### config.mk
export PLATFORM = asap7
export DESIGN_NAME = frame_buffer_scanout
export DESIGN_NICKNAME = d
export VERILOG_FILES = /design/src/rtl/frame_buffer_scanout.sv
export SDC_FILE = /design/constraint.sdc
export NUM_CORES = 1
export LEC_CHECK = 0
export BUFFER_PORTS_ARGS = -buffer_cell BUFx2_ASAP7_75t_R
export CAP_MARGIN = 25
export CORE_MARGIN = 1
export CORE_UTILIZATION = 50
export CORNER = BC
export DETAILED_ROUTE_END_ITERATION = 8
export PLACE_DENSITY = 0.71
export SLEW_MARGIN = 20
export SYNTH_ARGS = -nofsm -noshare
export SYNTH_HDL_FRONTEND = slang
export SYNTH_SLANG_ARGS = --single-unit
### constraint.sdc
# times in ps, capacitances in fF
create_clock -name clk -period 280 [get_ports clk]
set_input_delay 14 -clock clk [delete_from_list [all_inputs] [get_ports clk]]
set_output_delay 14 -clock clk [all_outputs]
set_load 5 [all_outputs]
### src/rtl/frame_buffer_scanout.sv
// rtl/frame_buffer_scanout.sv - double-buffered 8-column 1-bit framebuffer with row scanout
//
// Purpose:
//   Captures a 4-bit pixel nibble stream (framed by frame_sync) into a back
//   buffer, then replays the completed front buffer continuously as 8-bit
//   rows over a valid/ready stream. Front/back swap happens only at a
//   scanout frame boundary, so output frames never tear.
//
// Optional feature macro: FB_DROP_CNT_EN
//   When defined, adds drop_cnt[7:0], a saturating count of dropped frames.
//
// Ports:
//   clk, rst          - clock and asynchronous active-high reset
//   pixel_data[3:0]   - pixel nibble, bit0 = leftmost pixel of the nibble
//   pixel_valid       - pixel_data qualifier
//   frame_sync        - start-of-frame marker, qualified by pixel_valid
//   row_data[7:0]     - scanout row, bit0 = column 0
//   row_idx           - row number of row_data
//   row_sof           - high while row 0 is presented
//   row_valid         - scanout valid
//   row_ready         - scanout ready
//   frame_avail       - front buffer holds a complete frame
//   overflow          - sticky, an input frame was dropped
//   drop_cnt[7:0]     - dropped frame count (FB_DROP_CNT_EN only)

module frame_buffer_scanout #(
    parameter int ROWS = 8
) (
    input  logic                    clk,
    input  logic                    rst,
    input  logic [3:0]              pixel_data,
    input  logic                    pixel_valid,
    input  logic                    frame_sync,
    output logic [7:0]              row_data,
    output logic [$clog2(ROWS)-1:0] row_idx,
    output logic                    row_sof,
    output logic                    row_valid,
    input  logic                    row_ready,
    output logic                    frame_avail,
`ifdef FB_DROP_CNT_EN
    output logic [7:0]              drop_cnt,
`endif
    output logic                    overflow
);

    localparam int NIB_PER_FRAME = 2 * ROWS;
    localparam int RW            = $clog2(ROWS);
    localparam int NW            = $clog2(NIB_PER_FRAME);

    typedef enum logic [1:0] {
        C_IDLE,
        C_FILL,
        C_WAIT
    } cap_state_t;

    typedef enum logic {
        S_IDLE,
        S_SCAN
    } scan_state_t;

    cap_state_t        c_state_q, c_state_d;
    scan_state_t       s_state_q, s_state_d;
    logic [NW-1:0]     nib_cnt_q, nib_cnt_d;
    logic              swap_pending_q, swap_pending_d;
    logic              frame_avail_q, frame_avail_d;
    logic              overflow_q, overflow_d;
    logic [RW-1:0]     row_idx_q, row_idx_d;
    logic [7:0]        back_q  [ROWS];
    logic [7:0]        back_d  [ROWS];
    logic [7:0]        front_q [ROWS];
    logic [7:0]        front_d [ROWS];
`ifdef FB_DROP_CNT_EN
    logic [7:0]        drop_cnt_q, drop_cnt_d;
`endif

    logic              accept_sync;
    logic              last_row_hs;
    logic              swap_fire;
    logic              drop_evt;
    logic              wr_en;
    logic [NW-1:0]     wr_nib;

    assign accept_sync = pixel_valid & frame_sync;

    // The frame boundary seen by the consumer: the last row is being taken.
    assign last_row_hs = (s_state_q == S_SCAN) && row_ready && (row_idx_q == RW'(ROWS - 1));

    // swap_pending_q is only visible the cycle after the final nibble, so a
    // final nibble coinciding with last_row_hs naturally defers to the next
    // frame boundary.
    assign swap_fire = swap_pending_q && ((s_state_q == S_IDLE) || last_row_hs);

    // ------------------------------------------------------------------
    // Capture FSM
    // ------------------------------------------------------------------
    always_comb begin
        c_state_d      = c_state_q;
        nib_cnt_d      = nib_cnt_q;
        swap_pending_d = swap_pending_q;
        drop_evt       = 1'b0;
        wr_en          = 1'b0;
        wr_nib         = '0;

        case (c_state_q)
            C_IDLE: begin
                if (accept_sync) begin
                    wr_en     = 1'b1;
                    wr_nib    = '0;
                    nib_cnt_d = NW'(1);
                    c_state_d = C_FILL;
                end
            end
            C_FILL: begin
                if (pixel_valid) begin
                    wr_en = 1'b1;
                    if (frame_sync) begin
                        // Restart: stale nibbles are overwritten as the new
                        // frame arrives, no explicit clear needed.
                        wr_nib    = '0;
                        nib_cnt_d = NW'(1);
                    end else begin
                        wr_nib = nib_cnt_q;
                        if (nib_cnt_q == NW'(NIB_PER_FRAME - 1)) begin
                            nib_cnt_d      = '0;
                            swap_pending_d = 1'b1;
                            c_state_d      = C_WAIT;
                        end else begin
                            nib_cnt_d = nib_cnt_q + NW'(1);
                        end
                    end
                end
            end
            C_WAIT: begin
                if (accept_sync) begin
                    drop_evt = 1'b1;
                end
                if (swap_fire) begin
                    swap_pending_d = 1'b0;
                    c_state_d      = C_IDLE;
                end
            end
            default: begin
                c_state_d = C_IDLE;
            end
        endcase
    end

    always_comb begin
        overflow_d = overflow_q | drop_evt;
    end

`ifdef FB_DROP_CNT_EN
    always_comb begin
        drop_cnt_d = drop_cnt_q;
        if (drop_evt && (drop_cnt_q != 8'hFF)) begin
            drop_cnt_d = drop_cnt_q + 8'd1;
        end
    end
`endif

    // Back buffer write: nibble n lands in row n>>1, odd nibbles in the high half.
    always_comb begin
        for (int r = 0; r < ROWS; r++) begin
            back_d[r] = back_q[r];
        end
        if (wr_en) begin
            if (wr_nib[0]) begin
                back_d[wr_nib[NW-1:1]][7:4] = pixel_data;
            end else begin
                back_d[wr_nib[NW-1:1]][3:0] = pixel_data;
            end
        end
    end

    // ------------------------------------------------------------------
    // Scanout FSM and front buffer
    // ------------------------------------------------------------------
    always_comb begin
        s_state_d     = s_state_q;
        row_idx_d     = row_idx_q;
        frame_avail_d = frame_avail_q;
        for (int r = 0; r < ROWS; r++) begin
            front_d[r] = front_q[r];
        end

        case (s_state_q)
            S_IDLE: begin
                if (swap_fire) begin
                    s_state_d = S_SCAN;
                    row_idx_d = '0;
                end
            end
            S_SCAN: begin
                if (row_ready) begin
                    row_idx_d = (row_idx_q == RW'(ROWS - 1)) ? '0 : row_idx_q + RW'(1);
                end
            end
            default: begin
                s_state_d = S_IDLE;
            end
        endcase

        if (swap_fire) begin
            frame_avail_d = 1'b1;
            for (int r = 0; r < ROWS; r++) begin
                front_d[r] = back_q[r];
            end
        end
    end

    // ------------------------------------------------------------------
    // State registers
    // ------------------------------------------------------------------
    always_ff @(posedge clk or posedge rst) begin
        if (rst) begin
            c_state_q      <= C_IDLE;
            s_state_q      <= S_IDLE;
            nib_cnt_q      <= '0;
            swap_pending_q <= 1'b0;
            frame_avail_q  <= 1'b0;
            overflow_q     <= 1'b0;
            row_idx_q      <= '0;
            for (int r = 0; r < ROWS; r++) begin
                back_q[r]  <= '0;
                front_q[r] <= '0;
            end
        end else begin
            c_state_q      <= c_state_d;
            s_state_q      <= s_state_d;
            nib_cnt_q      <= nib_cnt_d;
            swap_pending_q <= swap_pending_d;
            frame_avail_q  <= frame_avail_d;
            overflow_q     <= overflow_d;
            row_idx_q      <= row_idx_d;
            for (int r = 0; r < ROWS; r++) begin
                back_q[r]  <= back_d[r];
                front_q[r] <= front_d[r];
            end
        end
    end

`ifdef FB_DROP_CNT_EN
    always_ff @(posedge clk or posedge rst) begin
        if (rst) begin
            drop_cnt_q <= '0;
        end else begin
            drop_cnt_q <= drop_cnt_d;
        end
    end

    assign drop_cnt = drop_cnt_q;
`endif

    // Front only changes on a swap, which cannot happen while a row is
    // stalled mid-frame, so row_data is stable under backpressure.
    assign row_valid   = (s_state_q == S_SCAN);
    assign row_idx     = row_idx_q;
    assign row_sof     = row_valid && (row_idx_q == '0);
    assign row_data    = front_q[row_idx_q];
    assign frame_avail = frame_avail_q;
    assign overflow    = overflow_q;

endmodule
==> summary.txt, run 1 <==
Run status
  – Status: completed

Floorplanning
  – Die W: 16.3 µm
  – IO Count: 24
  – DIE AREA: 265 µm²
  – Initial Util: 51.1%
  – Die Y: 16.3 µm
  – Core area: 199 µm²
  – # rows: 52

Routing
  – DRT Pass-1 Iters: 4
  – Drt total wl: 2.04 mm
  – Initial DRC count: 224
  – Vias per cell: 7.10
  – Routed WL per cell: 2.14 µm
  – Vias: 6747
  – # DRC: 0
  – Routed Antenna Nets: 0

Place
  – I/O Buffers: 23
  – Dpl ws: 59.5 ps
  – Hpwl dp: 1.44 mm
  – Final GP Congestion: 0.566

CTS
  – Reg clk slew, reported paths: 14 ps
  – Clock Sinks: 141
  – Later-pin clock latency in the skew report: 62 ps
  – H-tree levels: 4
  – Max clock buf depth: 2
  – Root buffer cell: BUFx4
  – CTS tree: built
  – Total CTS buffers: 17

Critical path
  – CP cell instances: INVx2 > OA211x2 > OR3x1 > OA21x2 > BUFx2
  – Crit path capture type: primary output
  – Max FO, Critical Path: 19
  – Slowest cell on the critical path: DFFASRHQNx1
  – Required time of the critical path: 266 ps
  – Crit path max-delay family: flip-flops
  – Crit path kind: flop to primary output
  – Setup crit start kind: flop
  – Critical Path Max Stage Delay: 64 ps
  – CP Buf/Inv Count: 2
  – CP arrival: 250 ps

Logic synthesis
  – Simple-Gate Fraction of Synth Area: 20.8%
  – Flops & latches, synth: 141
  – Xor/xnor share of the synthesized area: 0.473%
  – Post-synthesis instance total: 666
  – Largest family of logic cells by synthesized area: simple AND/OR/NAND/NOR gates
  – Post-synthesis compound-gate area fraction: 19.7%
  – Top FF cell, synth: DFFASRHQNx1
  – Yosys warning count: 1
  – Netlist cell types: 30
  – Avg Inst Size Synth: 0.153 µm²
  – Sequential share of the synthesized area: 52.5%
  – Post-synthesis async set-or-reset flop share: 100%
  – Adder-cell share of the synthesized area: 0%
  – Mapped cell area: 102 µm²

Cells and area
  – Filler instances: 1012
  – Commonest cells after routing, fill and taps aside: DFFASRHQNx1 (141), TIEHIx1 (141), NAND2x1 (74)
  – Final #Nets: 842
  – Layout area overhead: 14.2%
  – Antenna Cells: 0
  – Proportion of layout cells with a drive suffix above 1: 28.8%

Timing
  – Slew HR: 57.6%
  – RSZ-0062 raised after global routing: no
  – Fmax: 3.78 GHz
  – Setup violations, final: 0
  – Final period util: 94.4%
  – Skew final: 4.84 ps
  – Final worst setup slack: 15.6 ps
  – Tmin final: 264 ps
  – Fin. max-slew vios: 0
  – Final Hold Vio Count: 0
  – Slew @ Worst Pin: 136 ps
  – Fin Setup TNS: 0 ps

Global route
  – First-pass GRT wire length: 3.23 mm
  – Largest net degree at the start of global routing: 60
  – Total track usage: 9.68%
  – Grt ovf: 0
  – Vias in the first global route: 5925

Hold path
  – Min-Delay Path Class: primary input to async pin

Run
  – # Max-Cap Violations: 0

Power and ir drop
  – Worst VDD drop: 5.61 mV
  – Leak: 0.0655 µW
  – Cell area power density: 19200 mW/mm²
[layout make-up]
cell class	count	area, µm²	share of cell area (%)
flip-flops and latches	141	53.5	46.0
repair buffers	55	4.48	3.85
clock inverters	11	0.991	0.853
multi-input cells	426	41.7	35.9
clock buffers	21	3.98	3.43
tie cells	141	6.17	5.31
well taps	104	3.03	2.61
inverters	51	2.38	2.05
[report_power, final]
group | internal [µW] | total (µW) | switching (µW)
Sequential | 780 | 870 | 89.8
Combinational | 318 | 619 | 301
Clock | 418 | 743 | 324
[routing by layer]
layer | track usage (%) | vias up | wire length, µm
M7 | 0 | - | 0
M6 | 0 | 0 | 0
M5 | 1.73 | 0 | 26
M4 | 2.44 | 34 | 228
M3 | 19.3 | 426 | 1030
M2 | 24.0 | 3885 | 755
M1 | - | 2402 | -
[kinds of logic after synthesis]
group	after synthesis
AOI/OAI and AO/OA	192
other	1
xor gates and xnor gates	3
buffers and inverters	98
DFF	141
and+or+nand+nor	231
[flip-flops by register name, summed over array words and instances (netlist names)]
| register | count |
|---|---|
| back_q | 64 |
| c_state_q | 2 |
| frame_avail | 1 |
| front_q | 64 |
| nib_cnt_q | 4 |
| overflow | 1 |
| row_idx | 3 |
| row_valid | 1 |
| swap_pending_q | 1 |
[worst paths after layout]
check                           slack [ps]  cells past startpoint                   start                       to
max in group asynchronous              191                      5                     rst  front_q[14]$_DFFE_PP0P_
worst min-delay path                   0.3                      4                     rst   back_q[63]$_DFFE_PP0P_
worst max register to register          57                      5  row_idx[0]$_DFFE_PP0P_  front_q[21]$_DFFE_PP0P_
min in group clk                         2                      4               row_ready   row_idx[0]$_DFFE_PP0P_
worst min register to register          38                      1      overflow$_DFF_PP0_       overflow$_DFF_PP0_
worst max-delay path                    16                      5  row_idx[0]$_DFFE_PP0P_              row_data[7]
[synth_stat cells (all sizes together) (6+ instances only)]
master	n	area [µm²]
AND2	49	4.29
AND3	19	1.66
AND4	6	0.612
AND5	6	1.22
AO21	65	5.82
AOI21	41	4.78
BUF	47	4.24
DFFASRHQN	141	53.5
INV	51	2.33
NAND2	74	6.47
NOR2	45	3.99
OA21	46	4.69
OA211	26	3.03
OAI21	11	1.28
OR2	12	1.05
OR3	14	1.22
[through the flow]
step / hold WS [ps] / cells / total power, µW / instance area, µm² / util [%]
global placement: 37.8 / 902 / 1490 / 110 / 55.2
detailed placement: 37.6 / 902 / 1500 / 110 / 55.2
finish: 0.319 / 950 / 2230 / 116 / 58.3
global route: 0.168 / 950 / 2290 / 116 / 58.3
floorplan: 16.3 / 806 / 1420 / 108 / -
CTS: 0.0953 / 949 / 2230 / 116 / 58.2
[worst reg2reg max path, stage delays in order (launching register included)]
cell         delay [ps]
DFFASRHQNx1          64
OA31x2               40
NOR2x2               29
BUFx6f               29
AND2x2               37
AOI21x1               9
[timing repair]
item                       4_1_cts  5_1_grt
resized for setup                1        0
hold endpoints to repair       113        1
setup endpoints to repair        8        0
hold buffers                    15        1
setup buffers                    0        0
Power figures use the tool's default switching activity.
==> inputs of run 2 (changes only) <==
CTS_BUF_LIST = BUFx16f_ASAP7_75t_R   (was not set)
==> run 2 against run 1 <==
  * Critical path type unchanged
  * Cell area is 0.55% higher
  * Critical path depth stayed put
  * Via count is 0.83% lower
  * Clock power is 28% higher
  * Global-route usage hardly changed
  * Sequential share of layout area is 0.25 points lower
==> summary.txt, run 2 (synthesis results as in run 1) <==
Run status
  – Status: completed

Critical path
  – Max FO, Critical Path: 19 (unchanged)
  – Setup slack, reg-to-reg: 58 ps (about the same)
  – Setup crit start kind: flop
  – Crit path capture type: primary output
  – CP arrival: 256 ps (+6 ps)
  – Crit path kind: flop to primary output
  – Required time of the critical path: 266 ps (about the same)
  – Reg2Reg Launch Point: row_idx[0]$_DFFE_PP0P_
  – R2r endpoint: front_q[55]$_DFFE_PP0P_
  – Worst r2r path cells: 5 (unchanged)

CTS
  – Reg clk slew, reported paths: 10 ps (-3 ps)
  – Hold_buf cts: 2 (-13)
  – Later-pin clock latency in the skew report: 48 ps (-14 ps)
  – H-tree levels: 4 (unchanged)
  – Max clock buf depth: 2 (unchanged)
  – Clock Sinks: 141 (unchanged)
  – Root buffer cell: BUFx16f
  – Post-CTS Setup Bufs: 0 (unchanged)
  – CTS tree: built
  – CTS resizes: 0 (-1)
  – Total CTS buffers: 17 (unchanged)

Global route
  – Grt M2 use: 23.8% (-0.16 points)
  – Most used routing layer: M2
  – Grt ovf: 0 (unchanged)
  – Vias in the first global route: 5864 (-1.0%)
  – Largest net degree at the start of global routing: 60 (unchanged)
  – Grt M4 use: 2.47% (+0.030 points)
  – First-pass GRT wire length: 3.22 mm (-0.34%)
  – M3 Usage GRT: 19.4% (+0.068 points)
  – Total track usage: 9.65% (-0.034 points)

Timing
  – Slew @ Worst Pin: 139 ps (+3.45 ps)
  – Final worst setup slack: 10.1 ps (-5.55 ps)
  – Setup violations, final: 0 (unchanged)
  – Final period util: 96.4% (+2.0 points)
  – Min Hold Slack: 1.41 ps (+1.09 ps)
  – Fmax: 3.70 GHz (-2.1%)
  – Tmin final: 270 ps (+5.55 ps)
  – Skew final: 6.16 ps (+1.32 ps)
  – Fin Setup TNS: 0 ps (unchanged)
  – Slew HR: 56.5% (-1.1 points)
  – Final Hold Vio Count: 0 (unchanged)
  – RSZ-0062 raised after global routing: no
  – Fin. max-slew vios: 0 (unchanged)

Routing
  – # DRC: 0 (unchanged)
  – Routed Antenna Nets: 0 (unchanged)
  – DRT Pass-1 Iters: 4 (unchanged)
  – Vias per cell: 7.15 (+0.65%)
  – Routed WL per cell: 2.18 µm (+1.6%)
  – Drt total wl: 2.04 mm (+0.15%)
  – Initial DRC count: 245 (+9.4%)
  – Vias: 6691 (-0.83%)

Cells and area
  – Antenna Cells: 0 (unchanged)
  – Largest regs: back_q x64, front_q x64, nib_cnt_q x4
  – Final #Nets: 828 (-1.7%)
  – Multi-input combinational cell area: 41.7 µm² (unchanged)
  – Proportion of layout cells with a drive suffix above 1: 27.3% (-1.6 points)
  – Non-Filler Instances: 936 (-1.5%)
  – Filler instances: 1000 (-1.2%)
  – Layout area overhead: 14.8%
  – Commonest cells after routing, fill and taps aside: DFFASRHQNx1 (141), TIEHIx1 (141), NAND2x1 (74)
  – FF+latch area: 53.5 µm² (unchanged)

Place
  – Hpwl dp: 1.44 mm (unchanged)
  – I/O Buffers: 23 (unchanged)
  – Dpl ws: 59.5 ps (unchanged)
  – Placed Instances: 902 (unchanged)
  – Final GP Congestion: 0.566 (unchanged)

Power and ir drop
  – Cell area power density: 20900 mW/mm² (+8.6%)
  – Leak: 0.0667 µW (+1.8%)
  – Worst VDD drop: 8.24 mV (+47%)

Run
  – # Max-Cap Violations: 0 (unchanged)

Floorplanning
  – Die W: 16.3 µm (unchanged)
  – Core area: 199 µm² (unchanged)
  – IO Count: 24 (unchanged)
  – # rows: 52 (unchanged)
  – Die Y: 16.3 µm (unchanged)
  – Initial Util: 51.1% (unchanged)
  – DIE AREA: 265 µm² (unchanged)

Hold path
  – Min-Delay Path Class: primary input to async pin
==> run 2: cell types whose count changed in the layout (fill, tap and decap cells not counted), sizes merged <==
cell,previous run,this run
INV,62,66
BUF,76,58
==> run 2: area by class of cell <==
type	count	share of cell area [%]
flip-flops and latches	141	45.7
multi-input cells	426	35.7
tie cells	141	5.28
clock buffers	17	4.67
repair buffers	41	2.96
well taps	104	2.60
inverters	51	2.02
clock inverters	15	1.02
==> run 2: routing by layer <==
metal,part of all wire (%),wire length [µm]
M7,0,0
M6,0,0
M5,1.2,25
M4,10,210
M3,51,1030
M2,38,768
==> run 2: report_power, final <==
part           total (µW)  switching, µW  internal (µW)  leakage, µW
Combinational         616            300            316       0.0429
Clock                 950            368            581      0.00639
Sequential            872           89.2            783       0.0174
Total                2440            758           1680       0.0667
==> run 2: worst max-delay path by stage <==
stage	start	end	slack [ps]	cells after the start
floorplan	rst	back_q[0]$_DFFE_PP0P_	3	1
global placement	row_idx[0]$_DFFE_PP0P_	row_data[4]	65	5
detailed placement	row_idx[0]$_DFFE_PP0P_	row_data[7]	60	5
CTS	row_idx[0]$_DFFE_PP0P_	row_data[7]	11	5
global route	row_idx[0]$_DFFE_PP0P_	row_data[4]	0.8	5
finish	row_idx[0]$_DFFE_PP0P_	row_data[7]	10	5
==> run 2: per-stage QoR <==
step	total power [µW]	instance area, µm²	util [%]
floorplan	1420	108	-
global placement	1490	110	55.2
detailed placement	1500	110	55.2
CTS	2440	117	58.6
global route	2500	117	58.6
finish	2440	117	58.6
==> run 2: worst max-delay path: stages, from the launching register on <==
cell and delay (ps):
DFFASRHQNx1 62, INVx1 46, OA211x2 47, OR3x1 20, OA21x2 13, BUFx2 19
==> inputs of run 3 (changes only) <==
SETUP_SLACK_MARGIN = 15.0   (was not set)
==> run 3 against run 2 <==
  * Via count decreased by 1.5%
  * Non-clock buffer count increased by 2
  * Fmax increased by 7.4%
  * Utilization increased by 0.088 points
  * Cell count increased by 0.21%
  * Sequential power decreased by 0.7%
  * Clock skew increased by 0.91 ps
  * Sequential share of layout area decreased by 0.068 points
==> summary.txt, run 3 (synthesis results as in run 1) <==
Routing
  – Vias: 6589 (-1.5%)
  – M4 wire length: 204 µm (-2.9%)
  – WL M2: 745 µm (-3.0%)
  – Initial DRC count: 188 (-23%)
  – # DRC: 0 (unchanged)
  – Drt total wl: 1.99 mm (-2.3%)
  – Routed Antenna Nets: 0 (unchanged)
  – Routed WL per cell: 2.12 µm (-2.5%)
  – Vias per cell: 7.02 (-1.7%)
  – M3 WL: 1.01 mm (-2.5%)
  – DRT Pass-1 Iters: 3 (-1)

Timing
  – Tmin final: 251 ps (-18.6 ps)
  – RSZ-0062 raised after global routing: no
  – Setup violations, final: 0 (unchanged)
  – Slew @ Worst Pin: 123 ps (-16.7 ps)
  – Fin. max-slew vios: 0 (unchanged)
  – Final Hold Vio Count: 0 (unchanged)
  – Final period util: 89.8% (-6.6 points)
  – Slew HR: 61.7% (+5.2 points)
  – Skew final: 7.07 ps (+0.907 ps)
  – Fin Setup TNS: 0 ps (unchanged)
  – Fmax: 3.98 GHz (+7.4%)

CTS
  – Reg clk slew, reported paths: 9 ps (about the same)
  – Later-pin clock latency in the skew report: 49 ps (about the same)
  – Max clock buf depth: 2 (unchanged)
  – Total CTS buffers: 17 (unchanged)
  – CTS tree: built
  – H-tree levels: 4 (unchanged)
  – Root buffer cell: BUFx16f
  – Clock Sinks: 141 (unchanged)

Critical path
  – Slowest cell on the critical path: DFFASRHQNx1
  – Crit path capture type: primary output
  – Crit path kind: flop to primary output
  – CP arrival: 237 ps (-19 ps)
  – CP Buf/Inv Count: 2 (unchanged)
  – Critical Path Max Stage Delay: 44 ps (-18 ps)
  – Max FO, Critical Path: 59 (+40)
  – CP cell instances: BUFx6f > NAND2x1 > OA211x2 > AO21x1 > OA21x2 > BUFx2
  – Crit path max-delay family: compound AO/OA/AOI/OAI gates
  – Setup crit start kind: flop
  – Required time of the critical path: 266 ps (about the same)

Power and ir drop
  – Switching pwr: 756 µW (-0.28%)
  – Cell area power density: 20900 mW/mm² (+0.12%)
  – Internal power: 1690 µW (+0.52%)
  – Switching Share: 30.9% (-0.17 points)
  – Flop pwr share: 35.4% (-0.4 points)
  – Worst VDD drop: 8.07 mV (-2.0%)
  – Clk pwr share: 38.8% (-0.2 points)
  – Gate power share: 25.8% (+0.5 points)
  – Leak: 0.0669 µW (+0.33%)

Cells and area
  – Layout area overhead: 15.0%
  – Final core utilization: 58.7% (+0.088 points)
  – Filler instances: 1008 (+0.80%)
  – Final #Nets: 830 (+0.24%)
  – Antenna Cells: 0 (unchanged)
  – Largest regs: back_q x64, front_q x64, nib_cnt_q x4
  – Proportion of layout cells with a drive suffix above 1: 27.7% (+0.41 points)
  – Commonest cells after routing, fill and taps aside: DFFASRHQNx1 (141), TIEHIx1 (141), NAND2x1 (74)
  – Non-Filler Instances: 938 (+0.21%)

Global route
  – Total track usage: 9.54% (-0.11 points)
  – First-pass GRT wire length: 3.15 mm (-2.4%)
  – Largest net degree at the start of global routing: 60 (unchanged)
  – Grt ovf: 0 (unchanged)
  – Vias in the first global route: 5850 (-0.24%)

Place
  – Final GP Congestion: 0.570 (+0.76%)
  – Hpwl dp: 1.43 mm (-1.0%)
  – Placed Instances: 900 (-0.22%)
  – I/O Buffers: 23 (unchanged)

Floorplanning
  – IO Count: 24 (unchanged)
  – Initial Util: 51.1% (unchanged)
  – DIE AREA: 265 µm² (unchanged)
  – Core area: 199 µm² (unchanged)
  – Die W: 16.3 µm (unchanged)
  – Die Y: 16.3 µm (unchanged)
  – # rows: 52 (unchanged)

Run status
  – Status: completed

Hold path
  – Min-Delay Path Class: primary input to flop

Run
  – # Max-Cap Violations: 0 (unchanged)
## run 3: per-stage QoR
stage / cell area [µm²] / hold slack, ps / power, µW / setup slack (ps)
5_1_grt: 117 / 1.32 / 2510 / 21.6
3_5_place_dp: 110 / 36.3 / 1490 / 52.1
4_1_cts: 117 / 0.806 / 2440 / 23.1
2_1_floorplan: 108 / 16.3 / 1410 / 94.1
3_3_place_gp: 110 / 35.5 / 1490 / 61.4
6_report: 117 / 2.33 / 2440 / 28.6
## run 3: timing repair
item	CTS	global route
setup buffers	0	3
hold buffers	3	0
resized for setup	1	0
pin swaps	0	0
endpoints found under the setup margin	8	4
gates cloned	0	0
hold endpoints to repair	41	0
## run 3: worst paths after layout
path / slack (ps) / endpoint / startpoint / cells past startpoint
hold reg to reg: 37 / overflow$_DFF_PP0_ / overflow$_DFF_PP0_ / 1
hold / removal: 2 / c_state_q[0]$_DFFE_PP0P_ / pixel_valid / 3
min in group asynchronous: 4 / front_q[55]$_DFFE_PP0P_ / rst / 4
setup / recovery: 29 / row_data[0] / row_idx[1]$_DFFE_PP0P_ / 6
setup reg to reg: 64 / back_q[21]$_DFFE_PP0P_ / c_state_q[0]$_DFFE_PP0P_ / 5
max in group asynchronous: 172 / front_q[31]$_DFFE_PP0P_ / rst / 5
## run 3: power by group through the flow
| stage | sequential [µW] | clock (µW) | combinational [µW] |
|---|---|---|---|
| floorplan | 865 | 0 | 547 |
| global placement | 882 | 0 | 604 |
| detailed placement | 884 | 0 | 610 |
| CTS | 873 | 951 | 612 |
| global route | 869 | 981 | 659 |
| finish | 866 | 947 | 631 |
## run 3: final cells by class
| cell class | instances | area, µm² | area share, % |
|---|---|---|---|
| flip-flops and latches | 141 | 53.5 | 45.7 |
| multi-input cells | 426 | 41.7 | 35.7 |
| tie cells | 141 | 6.17 | 5.27 |
| clock buffers | 17 | 5.45 | 4.66 |
| repair buffers | 43 | 3.62 | 3.09 |
| well taps | 104 | 3.03 | 2.59 |
| inverters | 51 | 2.38 | 2.03 |
| clock inverters | 15 | 1.20 | 1.02 |
## run 3: layer usage
metal	global-route usage [%]	vias up	part of all wire [%]
M5	2.12	0	1.7
M4	2.56	35	10
M6	0	0	0
M3	18.9	392	51
M1	-	2378	-
M2	23.3	3784	37
M7	0	-	0
## run 3: worst min-delay path: stages
cell and delay [ps]:
BUFx2 22, NAND2x1 15, AOI21x1 8
